$ cat src/rtl/ppc_types.sv
// Shared types for the PowerPC trap pipeline: TO field layout and compare-bit indices.
package ppc_types;

  localparam int TRAP_TO_LT  = 0;
  localparam int TRAP_TO_GT  = 1;
  localparam int TRAP_TO_EQ  = 2;
  localparam int TRAP_TO_LTU = 3;
  localparam int TRAP_TO_GTU = 4;
  localparam int TRAP_NUM_TO = 5;

  // TO uses ISA bit numbering: to[0] is the signed less-than condition.
  typedef struct packed {
    logic [0:TRAP_NUM_TO-1] to;
    logic                   dword;
  } trap_ctrl_t;

endpackage

$ cat src/rtl/trap_compare.sv
// Combinational tw/td compare: five TO-gated hit bits.
// Narrow compares use the architectural low word, which is op[31:0] in this little-endian vector.
module trap_compare
  import ppc_types::*;
#(
  parameter int XLEN = 32
) (
  input  logic [XLEN-1:0]         op1,
  input  logic [XLEN-1:0]         op2,
  input  trap_ctrl_t              control,
  output logic [0:TRAP_NUM_TO-1]  hit
);

  logic wide;
  logic lt_s;
  logic gt_s;
  logic eq;
  logic lt_u;
  logic gt_u;

  always_comb begin
    // dword only has meaning on a 64-bit datapath
    wide = (XLEN == 64) && control.dword;
    if (wide) begin
      lt_s = $signed(op1) < $signed(op2);
      gt_s = $signed(op1) > $signed(op2);
      eq   = op1 == op2;
      lt_u = op1 < op2;
      gt_u = op1 > op2;
    end else begin
      lt_s = $signed(op1[31:0]) < $signed(op2[31:0]);
      gt_s = $signed(op1[31:0]) > $signed(op2[31:0]);
      eq   = op1[31:0] == op2[31:0];
      lt_u = op1[31:0] < op2[31:0];
      gt_u = op1[31:0] > op2[31:0];
    end

    hit              = '0;
    hit[TRAP_TO_LT]  = control.to[TRAP_TO_LT]  & lt_s;
    hit[TRAP_TO_GT]  = control.to[TRAP_TO_GT]  & gt_s;
    hit[TRAP_TO_EQ]  = control.to[TRAP_TO_EQ]  & eq;
    hit[TRAP_TO_LTU] = control.to[TRAP_TO_LTU] & lt_u;
    hit[TRAP_TO_GTU] = control.to[TRAP_TO_GTU] & gt_u;
  end

endmodule

$ cat src/rtl/trap_pipe_unit.sv
// Trap-condition pipeline: STAGES elastic slots, operands in slot 0, compare result from slot 1 on.
// Define TRAP_CAUSE_EN to carry the per-TO hit vector to port cause.
module trap_pipe_unit
  import ppc_types::*;
#(
  parameter int RS_ID_WIDTH = 5,
  parameter int XLEN        = 32,
  parameter int STAGES      = 2
) (
  input  logic                   clk,
  input  logic                   rst,
  input  logic                   flush,
  input  logic                   input_valid,
  output logic                   input_ready,
  input  logic [RS_ID_WIDTH-1:0] rs_id_in,
  input  logic [XLEN-1:0]        op1,
  input  logic [XLEN-1:0]        op2,
  input  trap_ctrl_t             control,
  output logic                   output_valid,
  input  logic                   output_ready,
  output logic [RS_ID_WIDTH-1:0] rs_id_out,
  output logic                   trap
`ifdef TRAP_CAUSE_EN
  ,
  output logic [0:TRAP_NUM_TO-1] cause
`endif
);

  logic [STAGES-1:0]      valid_q;
  logic [STAGES-1:0]      valid_d;
  logic [STAGES-1:0]      en;
  logic [RS_ID_WIDTH-1:0] rs_id_q [STAGES];
  logic [RS_ID_WIDTH-1:0] rs_id_d [STAGES];
  logic [XLEN-1:0]        op1_q;
  logic [XLEN-1:0]        op1_d;
  logic [XLEN-1:0]        op2_q;
  logic [XLEN-1:0]        op2_d;
  trap_ctrl_t             ctrl_q;
  trap_ctrl_t             ctrl_d;
  logic [STAGES-1:1]      trap_q;
  logic [STAGES-1:1]      trap_d;
  logic [0:TRAP_NUM_TO-1] hit;
`ifdef TRAP_CAUSE_EN
  logic [0:TRAP_NUM_TO-1] hit_q [1:STAGES-1];
  logic [0:TRAP_NUM_TO-1] hit_d [1:STAGES-1];
`endif

  trap_compare #(
    .XLEN    (XLEN)
  ) u_compare (
    .op1     (op1_q),
    .op2     (op2_q),
    .control (ctrl_q),
    .hit     (hit)
  );

  // A slot may load when it is empty or the slot downstream of it is moving.
  always_comb begin
    en[STAGES-1] = ~valid_q[STAGES-1] | output_ready;
    for (int i = STAGES - 2; i >= 0; i--) begin
      en[i] = ~valid_q[i] | en[i+1];
    end
  end

  assign input_ready = en[0] & ~flush;

  always_comb begin
    valid_d = valid_q;
    rs_id_d = rs_id_q;
    op1_d   = op1_q;
    op2_d   = op2_q;
    ctrl_d  = ctrl_q;
    trap_d  = trap_q;
`ifdef TRAP_CAUSE_EN
    hit_d   = hit_q;
`endif

    if (en[0]) begin
      valid_d[0] = input_valid;
      rs_id_d[0] = rs_id_in;
      op1_d      = op1;
      op2_d      = op2;
      ctrl_d     = control;
    end

    if (en[1]) begin
      valid_d[1] = valid_q[0];
      rs_id_d[1] = rs_id_q[0];
      trap_d[1]  = |hit;
`ifdef TRAP_CAUSE_EN
      hit_d[1]   = hit;
`endif
    end

    for (int i = 2; i < STAGES; i++) begin
      if (en[i]) begin
        valid_d[i] = valid_q[i-1];
        rs_id_d[i] = rs_id_q[i-1];
        trap_d[i]  = trap_q[i-1];
`ifdef TRAP_CAUSE_EN
        hit_d[i]   = hit_q[i-1];
`endif
      end
    end

    // Flush wins over any handshake; payloads left behind are don't-care.
    if (flush) begin
      valid_d = '0;
    end
  end

  always_ff @(posedge clk) begin
    if (rst) begin
      valid_q <= '0;
      op1_q   <= '0;
      op2_q   <= '0;
      ctrl_q  <= '0;
      trap_q  <= '0;
      for (int i = 0; i < STAGES; i++) begin
        rs_id_q[i] <= '0;
      end
`ifdef TRAP_CAUSE_EN
      for (int i = 1; i < STAGES; i++) begin
        hit_q[i] <= '0;
      end
`endif
    end else begin
      valid_q <= valid_d;
      rs_id_q <= rs_id_d;
      op1_q   <= op1_d;
      op2_q   <= op2_d;
      ctrl_q  <= ctrl_d;
      trap_q  <= trap_d;
`ifdef TRAP_CAUSE_EN
      hit_q   <= hit_d;
`endif
    end
  end

  assign output_valid = valid_q[STAGES-1];
  assign rs_id_out    = rs_id_q[STAGES-1];
  assign trap         = trap_q[STAGES-1];
`ifdef TRAP_CAUSE_EN
  assign cause        = hit_q[STAGES-1];
`endif

endmodule

$ cat config.mk
export PLATFORM = asap7
export DESIGN_NAME = trap_pipe_unit
export DESIGN_NICKNAME = d
export VERILOG_FILES = /design/src/rtl/ppc_types.sv /design/src/rtl/trap_compare.sv /design/src/rtl/trap_pipe_unit.sv
export SDC_FILE = /design/constraint.sdc
export NUM_CORES = 1
export LEC_CHECK = 0
export CAP_MARGIN = 30
export CORE_ASPECT_RATIO = 0.7
export CORE_MARGIN = 1
export CORE_UTILIZATION = 57
export CORNER = BC
export CTS_BUF_LIST = BUFx16f_ASAP7_75t_R
export DETAILED_ROUTE_END_ITERATION = 12
export DONT_BUFFER_PORTS = 1
export GPL_ROUTABILITY_DRIVEN = 0
export PLACE_DENSITY = 0.77
export SYNTH_ARGS = -nofsm -noshare
export SYNTH_HDL_FRONTEND = slang
export SYNTH_SLANG_ARGS = --single-unit
$ cat constraint.sdc
# times in ps, capacitances in fF
create_clock -name clk -period 215 [get_ports clk]
set_clock_uncertainty 10 [all_clocks]
set_input_delay 43 -clock clk [delete_from_list [all_inputs] [get_ports clk]]
set_output_delay 43 -clock clk [all_outputs]
set_load 0.5 [all_outputs]
# Word level (Yosys, flattened, before mapping)
# Index checks and enable logic that the tools add are counted.
# W data, S select, Z words.
[totals]
ff_bits = 82
in_bits = 80
out_inout_bits = 8
wordCells = 26
[classes]
n_lt_le_gt_ge = 4
eq_ne = 1
bitwise_logic = 11
n_reduce_logical = 2
[op_table]
columns = ["cell", "n"]
rows = [
  ["$gt A32 B32 Y1", 2],
  ["$lt A32 B32 Y1", 2],
  ["$eq A32 B32 Y1", 1],
  ["$and A1 B1 Y1", 6],
  ["$reduce_or A5 Y1", 1],
  ["$not A1 Y1", 3],
  ["$or A1 B1 Y1", 2],
  ["$reduce_or A2 Y1", 1],
]

# Longest topological paths before layout
# Gate-level depths: netlist (run 1).
[logic_depth]
ltp_word = 4
depth_mapped = 9
mapped_depth_nobuf = 9

# Cells and area by module
# From an unflattened synthesis (run 1), not the netlist that was laid out.
[unflattened]
cells_unflattened = 554
area_unflattened_um2 = 68.220
[modules_own_cells]
columns = ["mod", "n_inst", "cells_each", "area_per_inst_um2", "seq_area_each_um2"]
rows = [
  ["trap_pipe_unit", 1, 362, 47.589, 24.203],
  ["trap_compare", 1, 192, 20.631, 0.000],
]

# Worst setup path before layout (run 1)
# Ideal clock, no wire load.
[synth_path]
path_kind = "register to register"
start = "register op2_q[14]"
end = "register trap_q, in the netlist trap"
setup_time_ps = 7.1
arrival_ps = 226.5
required_ps = 197.9
setup_slack_ps = -28.6
stages_incl_launch_ff = 10
n_path_buf = 0
synth_period_minus_slack_ps = 243.6
path_cell_list = "DFFHQNx1 > XNOR2x1 > AND3x4 > AND4x1 > AND4x1 > AO221x1 > AND4x1 > OAI22x1 > AO22x1 > AO21x2"
[synth_between]
elab_chain_cells = 3
[synth_rtl]
columns = ["element", "line", "source"]
rows = [
  ["from (decl)", "trap_pipe_unit.sv:36", "logic [XLEN-1:0] op2_q;"],
  ["from (signal assigned)", "trap_pipe_unit.sv:131", "op2_q <= op2_d;"],
  ["$gt A32 B32 Y1 (tied with other cells)", "trap_compare.sv:35", "gt_u = op1[31:0] > op2[31:0];"],
  ["$and A1 B1 Y1 (on tied branches)", "--", ""],
  ["$reduce_or A5 Y1 (*)", "trap_pipe_unit.sv:89", "trap_d[1] = |hit;"],
  ["to (signal assigned)", "trap_pipe_unit.sv:133", "trap_q <= trap_d;"],
  ["to (decl)", "trap_pipe_unit.sv:40", "logic [STAGES-1:1] trap_q;"],
]
# Every way passes the cells marked *; elsewhere a longest branch is shown, timed or not.
# A chain may end at the register's enable or synchronous reset.

# Final worst setup path (run 1)
[layout_path]
start = "register op2_q[13]"
end = "register trap_q, in the netlist trap"
# Same word-level chain as after synthesis.

==> qor.yml, run 1 <==
syn_nets: 560
finalSetupTns_ps: -28.1
drive_above_1_share: 0.483
regArea_um2: 24.0
dieArea_um2: 159
fin_area_um2: 72.2
layout_common_cells: "85 x OA211x2, 78 x DFFHQNx1, 57 x BUFx3"
fmax_ghz: 4.11
place.port_buffers: 0
io-pin-count: 88
rsz0062_at_grt: "yes"
r2r_cells: 9
synth-seq-cells: 82
totalWireLength_um: 1280
timing.rr.end: "trap"
grt_usage: 0.0983
fill_cells: 569
r2r_setup_slack_ps: -28
antenna_cells: 0
cts-buffers-inserted: 9
ys_seq_area_frac: 0.374
dp_hpwl_um: 937
die_w_um: 14.7
fin_crit_ps: 243
grt_pass1_wl_um: 2040
violations: "negative setup slack"
syn_to_final_growth_pct: 13.0
ir_drop_uv: 7800
syn_area_um2: 63.9
path_max_fanout: 3
drtAntennaViolNets: 0
ys_warn_count: 1
worstSkewPairLatency_ps: 39
arrival_ps: 264
worstSetupPathType: "register to register"
clockRootBuffer: "BUFx16f"
synth.distinct_cells: 31
min_period_over_period: 1.13
drc: 0
worst_pin_slew_ps: 95.6
vias_per_cell: 7.75
grt_max_degree: 54
clk_pin_slew_worst_paths_ps: 9
synth_area_per_cell_um2: 0.133
placed_area_um2: 68.7
r2r_start: "op2_q[13]"
power_leakage_nw: 49.4
layout_commonest_cell: "OA211x2"
start_kind: "register"
final_nets: 598
crit_path_end: "trap"
cap_violations: 0
drtIter0Drc: 109
cts_max_level: 3
fin_ws_ps: -28.1
vias: 4540
cp-end-kind: "register"
total_power_mw: 1.51
slew_violations: 0
setup_violations: 1
multiInputGateArea_um2: 35.3
die_h_um: 10.9
cp.required_ps: 236
hold_viol: 0
hp-class: "input pin to register"
synthCells: 480
grt_pass1_vias: 4259
power_density_nw_per_um2: 20800
cts_sinks: 82
num_rows: 32
wl_per_cell_um: 2.18
dr.pass1.iters: 4
startpoint: "op2_q[13]"
hold_start: "rst"
cts_tree: "built"
core-area_um2: 109
start_util: 0.588
clock_path_buffers: 2
timing.hold.ws_ps: 2.33
status: "complete, but fails checks"
slew_headroom: 0.701
grt_overflow: 0
==> cell type report <==
| cell class | count | share of cell area |
|---|---|---|
| clock buffers | 9 | 0.0400 |
| clock inverters | 6 | 0.00585 |
| inverters | 50 | 0.0303 |
| multi-input cells | 313 | 0.489 |
| flip-flops and latches | 82 | 0.332 |
| well taps | 64 | 0.0258 |
| repair buffers | 62 | 0.0777 |
==> timing repair <==
| action | 4_1_cts | 5_1_grt |
|---|---|---|
| pin swaps | 6 | 2 |
| hold buffers | 1 | 0 |
| resized for setup | 0 | 1 |
| setup buffers | 1 | 1 |
| endpoints found under the hold margin | 1 | 0 |
| endpoints found under the setup margin | 1 | 2 |
==> cells by family (layout without fill, tap and decap cells) <==
family	Yosys count	after routing	synth area share
flip-flops	82	82	0.374
adder cells (fa/ha/maj)	13	13	0.0267
buffers and inverters	85	127	0.0741
AO/OA/AOI/OAI	135	135	0.252
AND/OR/NAND/NOR	135	135	0.197
XOR/XNOR	30	30	0.0764
==> report_power, final <==
group / total [mW] / leakage [nW] / switching (mW) / internal (mW)
registers: 0.625 / 13.3 / 0.0240 / 0.601
clock network: 0.642 / 3.21 / 0.250 / 0.392
logic: 0.238 / 32.9 / 0.0952 / 0.143
==> registers in the layout, indices dropped and copies added, names as in the netlist <==
name	cells
op1_q	32
op2_q	32
ctrl_q	5
rs_id_out	5
rs_id_q	5
valid_q	2
trap	1
==> critical path, stage by stage, from the launching register on <==
cell and delay, ps:
DFFHQNx1 41, XNOR2x2 24, AND3x4 21, AND4x1 27, AND4x1 24, AO221x1 18, AND4x1 23, OAI22x1 12
AO22x1 21, AO21x2 18
==> Yosys cell counts (all sizes together) <==
master / number / area (µm²)
AND5: 4 / 0.816
OR3: 43 / 3.76
NOR2: 4 / 0.350
AO22: 11 / 1.44
OA211: 85 / 9.91
XNOR2: 30 / 4.88
OAI22: 2 / 0.292
AOI22: 4 / 0.583
AND2: 17 / 1.49
AND3: 2 / 0.292
OR5: 1 / 0.117
OA21: 16 / 1.63
AO32: 2 / 0.233
MAJ: 13 / 1.71
NAND2: 45 / 3.94
OR4: 1 / 0.102
DFFHQN: 82 / 23.9
AOI211: 1 / 0.175
OR2: 7 / 0.612
OAI21: 1 / 0.117
AO21: 5 / 0.467
OA22: 2 / 0.292
OA221: 1 / 0.233
BUF: 35 / 2.55
AO221: 5 / 0.729
AND4: 11 / 1.12
INV: 50 / 2.19
==> per-layer routing <==
metal  track usage  routed length [µm]  up-vias
M3           0.179                 577      256
M5          0.0281                  53        0
M7               0                   0        -
M1               -                   -     1779
M2           0.230                 498     2446
M4          0.0472                 145       59
M6               0                   0        0
==> through the flow <==
stage / util / std cells / setup slack, ps
2_1_floorplan: - / 480 / -22.8
6_report: 0.665 / 586 / -28.1
3_5_place_dp: 0.632 / 568 / -26.4
5_1_grt: 0.665 / 586 / -31.7
3_3_place_gp: 0.632 / 568 / -24.0
4_1_cts: 0.663 / 585 / -26.2
==> worst min path at each step <==
stage | cells after the start | slack, ps | endpoint
floorplan | 1 | 39 | valid_q[0]
global placement | 1 | 39 | valid_q[0]
detailed placement | 1 | 39 | valid_q[0]
CTS | 2 | 0.8 | valid_q[0]
global route | 1 | 2 | rs_id_q[6]
finish | 2 | 2 | valid_q[1]
No activity file was read; power rests on OpenSTA's default activity.
==> run 2, diff against run 1 <==
--- a/config.mk
+++ b/config.mk
@@ -5,6 +5,7 @@
 export SDC_FILE = /design/constraint.sdc
 export NUM_CORES = 1
 export LEC_CHECK = 0
+export ABC_CLOCK_PERIOD_IN_PS = 215
 export CAP_MARGIN = 30
 export CORE_ASPECT_RATIO = 0.7
 export CORE_MARGIN = 1
@@ -14,7 +15,7 @@
 export DETAILED_ROUTE_END_ITERATION = 12
 export DONT_BUFFER_PORTS = 1
 export GPL_ROUTABILITY_DRIVEN = 0
-export PLACE_DENSITY = 0.77
+export PLACE_DENSITY = 0.86
 export SYNTH_ARGS = -nofsm -noshare
 export SYNTH_HDL_FRONTEND = slang
 export SYNTH_SLANG_ARGS = --single-unit
==> constraint.sdc (replaced) <==
# times in ps, capacitances in fF
create_clock -name clk -period 215 [get_ports clk]
set_clock_uncertainty 10 [all_clocks]
set_input_delay 43 -clock clk [delete_from_list [all_inputs] [get_ports clk]]
set_output_delay 43 -clock clk [all_outputs]
set_load 1 [all_outputs]
==> run 2 against run 1 <==
Effect of this change: the run still ends with negative setup slack unresolved; sequential power about the same; hold slack better by 0.33 ps; register-to-register slack worse by 2 ps; cell count up 1.4%; core utilization up 1.0 points; sequential share of layout area down 0.49 points; final area up 1.5%; clock power up 13%; global-route usage up 0.18 points; via count up 1.9%; non-clock buffer count up 7; sequential cell count unchanged; critical path type unchanged.
==> qor.yml, run 2 (synthesis results as in run 1) <==
cp.required_ps: 236  # about the same
seq_power_share: 0.392  # was 0.415
dr.pass1.iters: 4  # unchanged
power_density_nw_per_um2: 21700  # was 20800 nW/µm²
start_util: 0.588  # unchanged
grt_usage: 0.100  # was 0.0983
final_util: 0.675  # was 0.665
power_leakage_nw: 50.4  # was 49.4 nW
r2r_setup_slack_ps: -31  # was -28 ps
wl_per_cell_um: 2.19  # was 2.18 µm
cp-end-kind: "register"  # unchanged
r2r_start: "op2_q[22]"  # was op2_q[13]
fill_cells: 533  # was 569
cap_violations: 0  # unchanged
cp_num_buf_inv: 0  # unchanged
hp-class: "input pin to register"  # unchanged
start_kind: "register"  # unchanged
worstSetupPathType: "register to register"  # unchanged
worst_pin_slew_ps: 86.9  # was 95.6 ps
cts_max_level: 3  # unchanged
hold_start: "rst"  # unchanged
slew_violations: 0  # unchanged
r2r_cells: 9  # unchanged
hold_viol: 0  # unchanged
io-pin-count: 88  # unchanged
antenna_cells: 0  # unchanged
violations: "negative setup slack"  # unchanged
largestRegisters: "op1_q (32), op2_q (32)"  # unchanged
whs_endpoint: "valid_q[1]"  # unchanged
grt_pass1_wl_um: 2070  # was 2040 µm
fin_cells: 594  # was 586
path_cells: "XNOR2x1 > AND4x1 > AND5x2 > AND5x2 > OA21x2 > AO21x2 > OAI21x1 > AO22x1 > AO21x2"  # was XNOR2x2 > AND3x4 > AND4x1 > AND4x1 > AO221x1 > AND4x1 > OAI22x1 > AO22x1 > AO21x2
grt_use_m3: 0.188  # was 0.179
setup_violations: 1  # unchanged
dieArea_um2: 159  # unchanged
cts_tree: "built"  # unchanged
vias_per_cell: 7.79  # was 7.75
rsz0062_at_grt: "yes"  # unchanged
grt_pass1_vias: 4411  # was 4259
ir_drop_uv: 7070  # was 7800 µV
slew_headroom: 0.729  # was 0.701
slowest_delay_ps: 43  # was 41 ps
cts_resized: 0  # unchanged
clock_power_share: 0.455  # was 0.427
drive_above_1_share: 0.489  # was 0.483
switching_share: 0.236  # was 0.245
fin_crit_ps: 246  # was 243 ps
drtAntennaViolNets: 0  # unchanged
cts_sinks: 82  # unchanged
syn_to_final_growth_pct: 14.7  # was 13.0%
placed_area_um2: 69.3  # was 68.7 µm²
timing.rr.end: "trap"  # unchanged
arrival_ps: 267  # was 264 ps
worstSkewPairLatency_ps: 37  # was 39 ps
num_rows: 32  # unchanged
layout_commonest_cell: "OA211x2"  # unchanged
path_max_fanout: 3  # unchanged
m2_usage: 0.226  # was 0.230
grt_busiest_layer: "M2"  # unchanged
grt_max_degree: 54  # unchanged
p_comb_frac: 0.153  # was 0.158
drtIter0Drc: 151  # was 109
switchingPower_mw: 0.376  # was 0.370 mW
clockRootBuffer: "BUFx16f"  # unchanged
min_path_cells: 2  # unchanged
status: "complete, but fails checks"  # unchanged
place.port_buffers: 0  # unchanged
clock_path_buffers: 2  # unchanged
clk_pin_slew_worst_paths_ps: 9  # about the same
drc: 0  # unchanged
p_int_mw: 1.22  # was 1.14 mW
cts-buffers-inserted: 9  # unchanged
layout_common_cells: "85 x OA211x2, 78 x DFFHQNx1, 65 x BUFx3"  # was 85 x OA211x2, 78 x DFFHQNx1, 57 x BUFx3
die_h_um: 10.9  # unchanged
totalWireLength_um: 1300  # was 1280 µm
die_w_um: 14.7  # unchanged
fin_ws_ps: -30.6  # was -28.1 ps
vias: 4628  # was 4540
grt_overflow: 0  # unchanged
fmax_ghz: 4.07  # was 4.11 GHz
fin_area_um2: 73.3  # was 72.2 µm²
use_m4: 0.0419  # was 0.0472
min_period_over_period: 1.14  # was 1.13
crit_family: "simple AND/OR/NAND/NOR gates"  # unchanged
cp_slowest_cell: "DFFHQNx1"  # unchanged
final_nets: 605  # was 598
dp_hpwl_um: 941  # was 937 µm
core-area_um2: 109  # unchanged
post-place-cells: 575  # was 568
[run 2: cell types whose count changed in the layout (fill, tap and decap cells not counted)]
cell / delta
INVx5: -1
BUFx16f: +2
BUFx4f: -1
INVx3: -1
INVx1: +1
BUFx3: +8
[run 2: final cells by class]
type / instances / area (µm²) / share of cell area
clock buffers: 11 / 3.53 / 0.0481
inverters: 50 / 2.19 / 0.0298
clock inverters: 5 / 0.292 / 0.00398
well taps: 64 / 1.87 / 0.0254
repair buffers: 69 / 6.20 / 0.0845
flip-flops and latches: 82 / 24.0 / 0.327
multi-input cells: 313 / 35.3 / 0.481
[run 2: worst register-to-register path: cells and delay by family (launching register included)]
family           cells  stage delay [ps]
XOR/XNOR             1               21
AO/OA/AOI/OAI        5               74
AND/OR/NAND/NOR      3               92
flip-flops           1               43
[run 2: worst max path at each step]
stage / cells after the start / end / start / slack (ps)
2_1_floorplan: 9 / trap / op1_q[14] / -23
5_1_grt: 9 / trap / op2_q[13] / -35
4_1_cts: 9 / trap / op2_q[13] / -27
3_5_place_dp: 9 / trap / op1_q[14] / -27
6_report: 9 / trap / op2_q[22] / -31
3_3_place_gp: 9 / trap / op1_q[13] / -25
[run 2: power by group through the flow]
stage          Sequential (mW)  Combinational [mW]  Clock (mW)
5_1_grt                  0.627               0.252       0.742
3_5_place_dp             0.638               0.238           0
6_report                 0.625               0.243       0.725
3_3_place_gp             0.637               0.236           0
4_1_cts                  0.626               0.241       0.726
2_1_floorplan            0.644               0.185           0
[run 2: metrics by stage]
step	power [mW]	hold slack (ps)	setup slack, ps	setup TNS, ps
floorplan	0.828	38.6	-22.8	-22.8
global placement	0.873	38.6	-24.9	-24.9
detailed placement	0.876	38.8	-26.6	-26.6
CTS	1.59	1.10	-27.0	-27.0
global route	1.62	0.590	-34.7	-34.7
finish	1.59	2.66	-30.6	-30.6
[run 2: per-layer routing]
layer / share of wire / routed length [µm] / up-vias
M3: 0.46 / 602 / 307
M7: 0 / 0 / -
M5: 0.048 / 63 / 0
M2: 0.37 / 480 / 2474
M1: - / - / 1793
M6: 0 / 0 / 0
M4: 0.12 / 156 / 54
[run 2: timing repair]
action,CTS,global route
pin swaps,6,7
setup buffers,0,2
hold endpoints to repair,1,0
hold buffers,1,0
setup endpoints to repair,1,1
==> run 3, diff against run 2 <==
--- a/config.mk
+++ b/config.mk
@@ -15,7 +15,9 @@
 export DETAILED_ROUTE_END_ITERATION = 12
 export DONT_BUFFER_PORTS = 1
 export GPL_ROUTABILITY_DRIVEN = 0
+export GPL_TIMING_DRIVEN = 0
 export PLACE_DENSITY = 0.86
+export REMOVE_ABC_BUFFERS = 1
 export SYNTH_ARGS = -nofsm -noshare
 export SYNTH_HDL_FRONTEND = slang
 export SYNTH_SLANG_ARGS = --single-unit
==> run 3 against run 2 <==
Effect of this change: critical path type unchanged; power up 1.9%; worst setup slack worse by 1.7 ps; core utilization down 2.0 points; sequential power up 1%; maximum frequency down 0.68%; cell count down 7.1%; the flow still finishes with violations (negative setup slack); routed wire length down 3.9%; combinational power down 11%.
==> qor.yml, run 3 (synthesis results as in run 1) <==
hold_viol: 0  # unchanged
fin_crit_ps: 247  # was 246 ps
start_kind: "register"  # unchanged
io-pin-count: 88  # unchanged
grt_pass1_wl_um: 1940  # was 2070 µm
startpoint: "op2_q[9]"  # was op2_q[22]
grt_use_m3: 0.162  # was 0.188
path_cells: "XNOR2x2 > AND2x4 > AND4x1 > AND4x1 > AO221x1 > AND4x1 > OAI22x1 > AO22x1 > AO21x2"  # was XNOR2x1 > AND4x1 > AND5x2 > AND5x2 > OA21x2 > AO21x2 > OAI21x1 > AO22x1 > AO21x2
rsz0062_at_grt: "yes"  # unchanged
die_w_um: 14.7  # unchanged
antenna_cells: 0  # unchanged
cts_sinks: 82  # unchanged
grt_overflow: 0  # unchanged
ir_drop_uv: 6320  # was 7070 µV
final_nets: 563  # was 605
fin_area_um2: 71.1  # was 73.3 µm²
min_period_over_period: 1.15  # was 1.14
slew_violations: 0  # unchanged
fmax_ghz: 4.04  # was 4.07 GHz
r2r_start: "op2_q[9]"  # was op2_q[22]
cp.required_ps: 237  # was 236 ps
placed_area_um2: 64.9  # was 69.3 µm²
final_util: 0.654  # was 0.675
drtIter0Drc: 130  # was 151
fin_ws_ps: -32.2  # was -30.6 ps
clk_pin_slew_worst_paths_ps: 13  # was 9 ps
power_leakage_nw: 48.9  # was 50.4 nW
vias: 4415  # was 4628
die_h_um: 10.9  # unchanged
power_density_nw_per_um2: 22800  # was 21700 nW/µm²
dp_slack_ps: -43.9  # was -26.6 ps
violations: "negative setup slack"  # unchanged
layout_commonest_cell: "OA211x2"  # unchanged
cp-end-kind: "register"  # unchanged
hold_start: "op2[8]"  # was rst
grt_usage: 0.0953  # was 0.100
path_max_fanout: 4  # was 3
clock_path_buffers: 2  # unchanged
arrival_ps: 269  # was 267 ps
wl_per_cell_um: 2.27  # was 2.19 µm
cts_tree: "built"  # unchanged
drive_above_1_share: 0.457  # was 0.489
place.port_buffers: 0  # unchanged
cp_common_cell: "AND4x1"
vias_per_cell: 8.00  # was 7.79
worstSkewPairLatency_ps: 40  # was 37 ps
totalWireLength_um: 1250  # was 1300 µm
cap_violations: 0  # unchanged
fill_cells: 476  # was 533
grt_pass1_vias: 4059  # was 4411
setup_violations: 1  # unchanged
dp_hpwl_um: 863  # was 941 µm
clockRootBuffer: "BUFx16f"  # unchanged
cp_slowest_cell: "DFFHQNx1"  # unchanged
core-area_um2: 109  # unchanged
grt_busiest_layer: "M2"  # unchanged
drtAntennaViolNets: 0  # unchanged
num_rows: 32  # unchanged
hp-class: "input pin to register"  # unchanged
drc: 0  # unchanged
slowest_delay_ps: 47  # was 43 ps
slew_headroom: 0.511  # was 0.729
status: "complete, but fails checks"  # unchanged
syn_to_final_growth_pct: 11.2  # was 14.7%
finalSetupTns_ps: -32.2  # was -30.6 ps
largestRegisters: "op1_q (32), op2_q (32)"  # unchanged
cts-buffers-inserted: 9  # unchanged
start_util: 0.588  # unchanged
dieArea_um2: 159  # unchanged
use_m4: 0.0522  # was 0.0419
dr.pass1.iters: 4  # unchanged
worst_pin_slew_ps: 156  # was 86.9 ps
cts_max_level: 3  # unchanged
regArea_um2: 24.0  # about the same
multiInputGateArea_um2: 35.4  # was 35.3 µm²
r2r_setup_slack_ps: -32  # was -31 ps
grt_max_degree: 53  # was 54
layout_common_cells: "85 x OA211x2, 74 x DFFHQNx1, 50 x INVx1"  # was 85 x OA211x2, 78 x DFFHQNx1, 65 x BUFx3
m2_usage: 0.219  # was 0.226
worstSetupPathType: "register to register"  # unchanged
run 3: what timing repair did:
action	in CTS	in global routing
gates resized for setup	7	4
endpoints found under the hold margin	2	0
pin swaps	8	0
setup buffers	17	1
hold buffers	3	0
endpoints found under the setup margin	64	11
run 3: worst paths after layout:
path | end | cells after the start
setup reg to reg | trap | 9
hold reg to reg | trap | 2
setup / recovery | trap | 9
hold / removal | op2_q[8] | 1
run 3: cell type report:
type                    count  area share
clock buffers              12      0.0541
multi-input cells         313       0.498
clock inverters             4     0.00410
inverters                  50      0.0307
well taps                  64      0.0262
repair buffers             27      0.0490
flip-flops and latches     82       0.338
run 3: worst max-delay path: cells and delay by family (launching register included):
family,cells,cell delay (ps)
flops,1,47
xor+xnor,1,25
compound gates,4,69
simple gates,4,86
run 3: per-stage QoR:
stage	total power, mW	std cells	hold slack, ps
floorplan	0.825	445	38.6
global placement	0.844	509	38.7
detailed placement	0.845	515	39.1
CTS	1.63	551	0.578
global route	1.66	552	0.571
finish	1.62	552	0.338
run 3: power by group:
group	internal [mW]	switching [mW]
Combinational	0.130	0.0867
Sequential	0.601	0.0295
Clock	0.513	0.264
Total	1.24	0.380
run 3: routing by layer:
metal | routed length (µm) | share of wire
M7 | 0 | 0
M6 | 0 | 0
M5 | 63 | 0.050
M4 | 160 | 0.13
M3 | 539 | 0.43
M2 | 489 | 0.39
